### src/rtl/dif_chain.sv
// dif_chain: shared engine for difference orders 1..ORDER over stride STRIDE, with saturation, warm-up validity and overrun
//   clk, rst_n        : 100 MHz clock, asynchronous active-low reset
//   en_dif, clr       : sample strobe (with current_data), synchronous clear
//   dif_data          : packed results, order k in [k*OUT_W-1:(k-1)*OUT_W]
//   dif_valid         : per-order warm-up complete
//   sat_flag, overrun : sticky saturation per order, sticky busy-strobe drop
//   dif_finish        : one-cycle pulse when all orders are updated
module dif_chain #(
    parameter int DATA_W = 13,
    parameter int OUT_W  = 13,
    parameter int ORDER  = 3,
    parameter int STRIDE = 1
) (
    input  logic                     clk,
    input  logic                     rst_n,
    input  logic                     en_dif,
    input  logic                     clr,
    input  logic signed [DATA_W-1:0] current_data,
    output logic [ORDER*OUT_W-1:0]   dif_data,
    output logic [ORDER-1:0]         dif_valid,
    output logic [ORDER-1:0]         sat_flag,
    output logic                     overrun,
    output logic                     dif_finish
);
    localparam int XW = (DATA_W > OUT_W ? DATA_W : OUT_W) + 1;
    localparam int PW = STRIDE > 1 ? $clog2(STRIDE) : 1;
    localparam int KW = ORDER > 1 ? $clog2(ORDER) : 1;
    localparam int CW = $clog2(ORDER * STRIDE + 2);
    typedef enum logic [1:0] {IDLE, CALC, DONE} state_t;
    state_t r_state, w_next;
    logic signed [OUT_W-1:0] r_hist [ORDER][STRIDE];
    logic signed [OUT_W-1:0] r_res [ORDER];
    logic signed [OUT_W-1:0] r_cur, w_hist, w_sat;
    logic signed [XW-1:0]    w_x_ext, w_diff;
    logic [KW-1:0]           r_k;
    logic [PW-1:0]           r_ptr;
    logic [CW-1:0]           r_cnt;
    logic [ORDER*OUT_W-1:0]  r_data;
    logic [ORDER-1:0]        r_valid, r_sat, w_vnew;
    logic                    r_ovr, w_last;
    function automatic logic ovf(input logic [XW-1:0] v);
        return !(&v[XW-1:OUT_W-1] || ~|v[XW-1:OUT_W-1]);
    endfunction
    function automatic logic [OUT_W-1:0] sat(input logic [XW-1:0] v);
        return ovf(v) ? (v[XW-1] ? {1'b1, {(OUT_W-1){1'b0}}} : {1'b0, {(OUT_W-1){1'b1}}}) : v[OUT_W-1:0];
    endfunction
    always_comb begin
        w_x_ext = {{(XW-DATA_W){current_data[DATA_W-1]}}, current_data};
        w_hist  = r_hist[r_k][r_ptr];
        w_diff  = {{(XW-OUT_W){r_cur[OUT_W-1]}}, r_cur} - {{(XW-OUT_W){w_hist[OUT_W-1]}}, w_hist};
        w_sat   = sat(w_diff);
        w_last  = 32'(r_k) == ORDER - 1;
        // order k is valid once the sample being computed is number k*S+1 or later
        for (int i = 0; i < ORDER; i++) w_vnew[i] = 32'(r_cnt) + 1 >= (i + 1) * STRIDE + 1;
        w_next = clr ? IDLE :
                 r_state == IDLE ? (en_dif ? CALC : IDLE) :
                 r_state == CALC ? (w_last ? DONE : CALC) : IDLE;
    end
    always_ff @(posedge clk or negedge rst_n) begin
        if (!rst_n) r_state <= IDLE;
        else r_state <= w_next;
    end
    always_ff @(posedge clk or negedge rst_n) begin
        if (!rst_n) begin
            r_hist  <= '{default: '0};
            r_res   <= '{default: '0};
            r_cur   <= '0;
            r_k     <= '0;
            r_ptr   <= '0;
            r_cnt   <= '0;
            r_data  <= '0;
            r_valid <= '0;
            r_sat   <= '0;
            r_ovr   <= 1'b0;
        end else if (clr) begin
            r_hist  <= '{default: '0};
            r_res   <= '{default: '0};
            r_cur   <= '0;
            r_k     <= '0;
            r_ptr   <= '0;
            r_cnt   <= '0;
            r_data  <= '0;
            r_valid <= '0;
            r_sat   <= '0;
            r_ovr   <= 1'b0;
        end else begin
            if (en_dif && r_state != IDLE) r_ovr <= 1'b1;
            if (en_dif && r_state == IDLE) begin
                r_cur <= sat(w_x_ext);
                r_k   <= '0;
            end
            if (r_state == CALC) begin
                // the saturated result becomes the next stage's current value
                r_hist[r_k][r_ptr] <= r_cur;
                r_cur              <= w_sat;
                r_res[r_k]         <= w_sat;
                r_k                <= r_k + 1'b1;
                if (ovf(w_diff) && w_vnew[r_k]) r_sat[r_k] <= 1'b1;
                // publish all orders together, timed to appear with dif_finish
                if (w_last) begin
                    for (int i = 0; i < ORDER; i++)
                        r_data[i*OUT_W +: OUT_W] <= w_vnew[i] ? (i == int'(r_k) ? w_sat : r_res[i]) : '0;
                    r_valid <= w_vnew;
                end
            end
            if (r_state == DONE) begin
                r_ptr <= 32'(r_ptr) == STRIDE - 1 ? '0 : r_ptr + 1'b1;
                r_cnt <= 32'(r_cnt) == ORDER * STRIDE + 1 ? r_cnt : r_cnt + 1'b1;
            end
        end
    end
    assign dif_data   = r_data;
    assign dif_valid  = r_valid;
    assign sat_flag   = r_sat;
    assign overrun    = r_ovr;
    assign dif_finish = r_state == DONE;
endmodule

### config.mk
export PLATFORM = ihp-sg13g2
export DESIGN_NAME = dif_chain
export DESIGN_NICKNAME = d
export VERILOG_FILES = /design/src/rtl/dif_chain.sv
export SDC_FILE = /design/constraint.sdc
export NUM_CORES = 1
export LEC_CHECK = 0
export ABC_AREA = 1
export BUFFER_PORTS_ARGS = -buffer_cell sg13g2_buf_2
export CORE_ASPECT_RATIO = 0.75
export CORE_MARGIN = 24
export CORE_UTILIZATION = 39
export CTS_BUF_LIST = sg13g2_buf_8 sg13g2_buf_16
export DETAILED_ROUTE_END_ITERATION = 10
export GPL_ROUTABILITY_DRIVEN = 0
export SLEW_MARGIN = 10
export SYNTH_ARGS = -nofsm -noshare
export SYNTH_HDL_FRONTEND = slang
export SYNTH_SLANG_ARGS = --single-unit
### constraint.sdc
create_clock -name clk -period 5.74 [get_ports clk]
set_input_delay 0.287 -clock clk [delete_from_list [all_inputs] [get_ports clk]]
set_output_delay 0.287 -clock clk [all_outputs]
set_load 0.1 [all_outputs]
After elaboration in Yosys (flattened, before gate mapping)

Cells that the tools add are included.

Add/sub/neg operators: 5
Magnitude comparators: 9
Equality and inequality tests: 7
Muxes and demuxes: 55
Bitwise operators: 2
Reduce and logical (&&, ||, !) cells: 23

Operators by type and width:

| cell                                                       | number |
|---|---|
| 2-to-1 mux 39 bit                                          | 7 |
| 2-to-1 mux 13 bit                                          | 17 |
| bitwise mux 39 bit                                         | 2 |
| >= comparator 32 x 2 -> 1 bit, second input constant       | 2 |
| demux 13 bit (select 2 bit)                                | 2 |
| 2-to-1 mux 3 bit                                           | 9 |
| binary-select mux 13 bit (select 2 bit)                    | 1 |
| 2-to-1 mux 2 bit                                           | 7 |
| subtractor 13 x 13 -> 14 bit                               | 1 |
| nonzero test 2 bit                                         | 6 |
| 2-to-1 mux 1 bit                                           | 8 |
| AND reduction 2 bit                                        | 4 |
| logical AND 1 bit                                          | 6 |
| adder 3 x 1 -> 4 bit, second input constant                | 1 |
| == test 2 bit, first input constant                        | 2 |
| == test 2 bit, second input constant                       | 2 |
| >= comparator 4 x 3 -> 1 bit, second input constant        | 1 |
| logical NOT 2 bit                                          | 2 |
| adder 3 x 1 -> 3 bit, second input constant                | 1 |
| == test 3 bit, second input constant                       | 1 |
| >= comparator 3 bit, second input constant                 | 1 |
| less-than comparator 2 x 3 -> 1 bit, second input constant | 1 |
| less-than comparator 3 x 1 -> 1 bit, second input constant | 1 |
| inverter 2 -> 3 bit                                        | 1 |
| other kinds (14)                                           | 15 |

Bits in registers: 145
Output and inout bits: 47
Word-level logic and storage cells: 116

Logic depth before layout (Yosys ltp)

Depth after elaboration: 15
Mapped depth: 27

Worst setup path before layout

Ideal clock, no wire load.

Kind: register to register
From: register r_k[0]
To: register r_res[13] in the netlist's numbering
Data arrival time: 1.867 ns
Required time: 5.612 ns
Path slack: 3.745 ns
Stages on the path, launching flop included: 26
Clock period less this slack: 1.995 ns
Path through: dfrbpq_1 buf_8 nor2_2 buf_8 nand2_2 nand3_1 xnor2_1 o21ai_1 nand2_2 nand2_2 nand2_2 nand2_2 nand2_2 nand2_2 nand2_2 nand3_1 nand3_1 nand2_2 nand3_1 nand2_2 nand3_1 buf_4 nand2_1 nand3_1 buf_4 o21ai_1

Longest elaborated chain between the ends: 13

RTL lines:

| element                                              | RTL line | RTL |
|---|---|---|
| start, declared                                      | 35       | `logic [KW-1:0] r_k;` |
| start signal, assigned                               | 97       | `r_k <= r_k + 1'b1;` |
| inverter 2 -> 3 bit (not written as such) (*)        | 49, 96   |  |
| binary-select mux 13 bit (select 2 bit)              | 49       | `w_hist = r_hist[r_k][r_ptr];` |
| 2-to-1 mux 13 bit (not written as such) (3 in a row) | 49       |  |
| subtractor 13 x 13 -> 14 bit                         | 50       | `w_diff = {{(XW-OUT_W){r_cur[OUT_W-1]}}, r_cur} - {{(XW-OUT_W){w_hist[OUT_W-1]}}, w_hist};` |
| OR reduction 2 bit                                   | 42       | `return !(&v[XW-1:OUT_W-1] \|\| ~\|v[XW-1:OUT_W-1]);` |
| logical NOT 1 bit                                    | 42       |  |
| logical OR 1 bit                                     | 42       |  |
| 2-to-1 mux 13 bit                                    | 45       | `return ovf(v) ? (v[XW-1] ? {1'b1, {(OUT_W-1){1'b0}}} : {1'b0, {(OUT_W-1){1'b1}}}) : v[OUT_W-1:0];` |
| bitwise mux 39 bit (*)                               | 96       | `r_res[r_k] <= w_sat;` |
| 2-to-1 mux 39 bit (*)                                | 92       | `if (r_state == CALC) begin` |
| 2-to-1 mux 39 bit (*)                                | 75       | `end else if (clr) begin` |
| end signal, assigned by index                        | 96       |  |
| end, declared                                        | 32       | `logic signed [OUT_W-1:0] r_res [ORDER];` |

Mark *: on every way between the ends. The rest lies on a longest branch, timed or not. The select of a mux whose other input is x is not followed.
A chain may end at the register's enable or synchronous reset.

Final worst setup path

From: register r_k[0]
To: register r_res[26] in the netlist's numbering

The elaborated chain is that of the path after synthesis.

==> impl_metrics.tcl <==
set metrics [dict create \
    status "finished with violations" \
    violations "fanout limit" \
    layout_common_cells "159 x nand2_1, 131 x dfrbpq_1, 108 x o21ai_1" \
    worst_setup_path_start_kind "register" \
    fin_tns_setup_ns 0 \
    portBuffers 63 \
    first_pass_iters 4 \
    r2r-end "r_res[26]$_DFFE_PN0P_" \
    final_core_util 0.4788 \
    row_count 38 \
    cts_max_level 5 \
    drt_wl_total_um 25310 \
    slew_violations 0 \
    slew_headroom 0.8080 \
    cts_setup_buffers 0 \
    hold_buffers 0 \
    path_class "register to register" \
    cap_violations 0 \
    synth_ff_type "dfrbpq_1" \
    synth_nets 756 \
    num-fill-cells 1674 \
    hold_viol 0 \
    finalCritPeriodShare 0.5093 \
    overflow 0 \
    die_width_um 245.8 \
    fanout_violations 1 \
    grt_max_degree 17 \
    dieArea_um2 48260 \
    start_util 0.4028 \
    synth_seq_cells 131 \
    p_per_area_nw_per_um2 213.0 \
    max-clock-path-buffers 3 \
    path_clk_slew_ns 0.02 \
    synth_cells 739 \
    whs_endpoint "overrun$_DFFE_PN0P_" \
    hp-class "primary input to register" \
    final-seq-area_um2 6418 \
    wire_per_inst_um 28.93 \
    hp-start "en_dif" \
    diodes 0 \
    path_max_fanout 8 \
    peakVddDrop_v 0.006671 \
    antenna_left 0 \
    cp.required_ns 5.97 \
    fin_skew_ns 0.006440 \
    vias 5385 \
    period_needed_ns 2.923 \
    clkLatencyLatePin_ns 0.37 \
    grt_first_pass_wirelength_um 39020 \
    antenna_found_initial 0 \
    worstPathArrival_ns 3.15 \
    syn_area_per_cell_um2 15.49 \
    r2r_cells 23 \
    setup_viol_count_final 0 \
    fmax_mhz 342.1 \
    core_area_um2 28410 \
    reg2reg_from "r_k[0]$_DFFE_PN0P_" \
    tightest_slew_ns 0.4814 \
    netlist-cell-type-count 24 \
    netlist_area_um2 11440 \
    layout.nets 891 \
    cts_root_buffer "buf_8" \
    syn_to_final_growth_pct 18.85 \
    dp_hpwl_um 19010 \
    dieHeight_um 196.3 \
    yosysWarnings 1 \
    cts.sinks 131 \
    drcViolationCount 0 \
    p_leak_uw 1.007 \
    via_per_inst 6.154 \
    drive_gt1_frac 0.1611 \
    multiInputGateArea_um2 4081 \
    ioPinCount 64 \
    rsz0062_at_grt "false" \
    taps 0 \
    min_delay_path_depth 3 \
    grt_usage 0.06953 \
    drt_iter0_drc 266 \
    synth_seq_area_share 0.5608 \
    end_kind "register" \
    post_cts_resized 0 \
    cts_buffers 49 \
    worst-r2r-setup-slack_ns 2.82 \
    report.power.total_uw 2897 \
    grt_pass1_vias 5773 \
    final_common_cell "nand2_1" \
    cts_tree "built" \
]
-- state kept, by name (all words and copies together) (netlist names) --
signal,flops
dif_data,39
r_hist,39
r_res,26
r_cur,13
dif_valid,3
r_cnt,3
sat_flag,3
r_k,2
r_state,2
overrun,1
-- worst max path at each step --
| stage | startpoint | endpoint | slack [ns] | cells after the start |
|---|---|---|---|---|
| after global placement | r_k[0]$_DFFE_PN0P_ | dif_data[26]$_DFFE_PN0P_ | 3.05 | 21 |
| final | r_k[0]$_DFFE_PN0P_ | r_res[26]$_DFFE_PN0P_ | 2.82 | 23 |
| after CTS | r_k[0]$_DFFE_PN0P_ | r_res[26]$_DFFE_PN0P_ | 2.88 | 23 |
| after detailed placement | r_k[0]$_DFFE_PN0P_ | r_res[13]$_DFFE_PN0P_ | 2.87 | 23 |
| after global routing | r_k[0]$_DFFE_PN0P_ | r_res[26]$_DFFE_PN0P_ | 2.51 | 21 |
| after floorplan | r_k[0]$_DFFE_PN0P_ | r_res[13]$_DFFE_PN0P_ | 3.75 | 25 |
-- where the power goes --
group / internal [uW] / switching (uW)
logic: 103 / 271
clock network: 826 / 343
registers: 1320 / 33.2
total: 2250 / 647
-- cell families after synthesis --
logic type | Yosys count | synth area share
and+or+nand+nor | 281 | 0.1934
AOI/OAI and AO/OA | 172 | 0.1454
buffers and inverters | 141 | 0.08261
DFF | 131 | 0.5608
xor gates and xnor gates | 14 | 0.01776
-- cells in the mapped netlist (2+ instances only) --
| cell type | instances | area, um2 |
|---|---|---|
| a21o_1 | 14 | 177.8 |
| nand2_2 | 22 | 239.5 |
| nand2b_1 | 2 | 18.14 |
| dfrbpq_1 | 131 | 6418 |
| nand3_1 | 37 | 335.7 |
| buf_4 | 3 | 43.55 |
| inv_4 | 3 | 32.66 |
| buf_1 | 33 | 239.5 |
| o21ai_1 | 108 | 979.8 |
| a221oi_1 | 8 | 116.1 |
| xnor2_1 | 8 | 116.1 |
| nor3_1 | 2 | 18.14 |
| nand2_1 | 159 | 1154 |
| inv_1 | 97 | 528.0 |
| nor2_1 | 50 | 362.9 |
| a22oi_1 | 2 | 21.70 |
| xor2_1 | 6 | 87.09 |
| nor2b_1 | 6 | 54.43 |
| a21oi_1 | 39 | 353.8 |
| nor2_2 | 2 | 21.77 |
| buf_8 | 4 | 94.35 |
-- metal layers --
layer	up-vias	GRT usage	routed length, um	share of wire
Metal5	-	0	24	0.00095
Metal4	6	0.0002685	494	0.020
Metal3	98	0.1299	13010	0.51
Metal2	2546	0.1494	11780	0.47
Metal1	2735	-	-	-
-- through the flow --
step / setup slack (ns) / std cells / instance area, um2 / hold WS (ns)
detailed placement: 2.874 / 823 / 12080 / 0.2838
CTS: 2.885 / 875 / 13600 / 0.08800
finish: 2.817 / 875 / 13600 / 0.1180
floorplan: 3.745 / 739 / 11440 / 0.2680
global placement: 3.049 / 823 / 12080 / 0.2811
global route: 2.506 / 875 / 13600 / 0.1060
-- layout make-up --
cell class              count  area share
flip-flops and latches    131      0.4719
clock inverters             3    0.001201
inverters                 101     0.04176
repair buffers            124     0.07457
clock buffers              49      0.1106
multi-input cells         467      0.3000
-- critical path, stage by stage (launching register included) --
cell and delay [ns]:
dfrbpq_1 0.26, nor2_2 0.11, buf_1 0.18, nand2_1 0.06, nand3_1 0.14, xnor2_1 0.15, o21ai_1 0.19, nand2_2 0.08
nand2_2 0.05, nand2_2 0.05, nand2_2 0.05, nand2_2 0.05, nand2_2 0.04, nand2_2 0.05, nand3_1 0.05, nand3_1 0.11
nand2_2 0.05, nand3_1 0.13, nand2_2 0.06, nand3_1 0.30, buf_1 0.25, nand2_1 0.06, nand3_1 0.18, o21ai_1 0.13
Note: power is estimated with default switching activity, not from simulation.
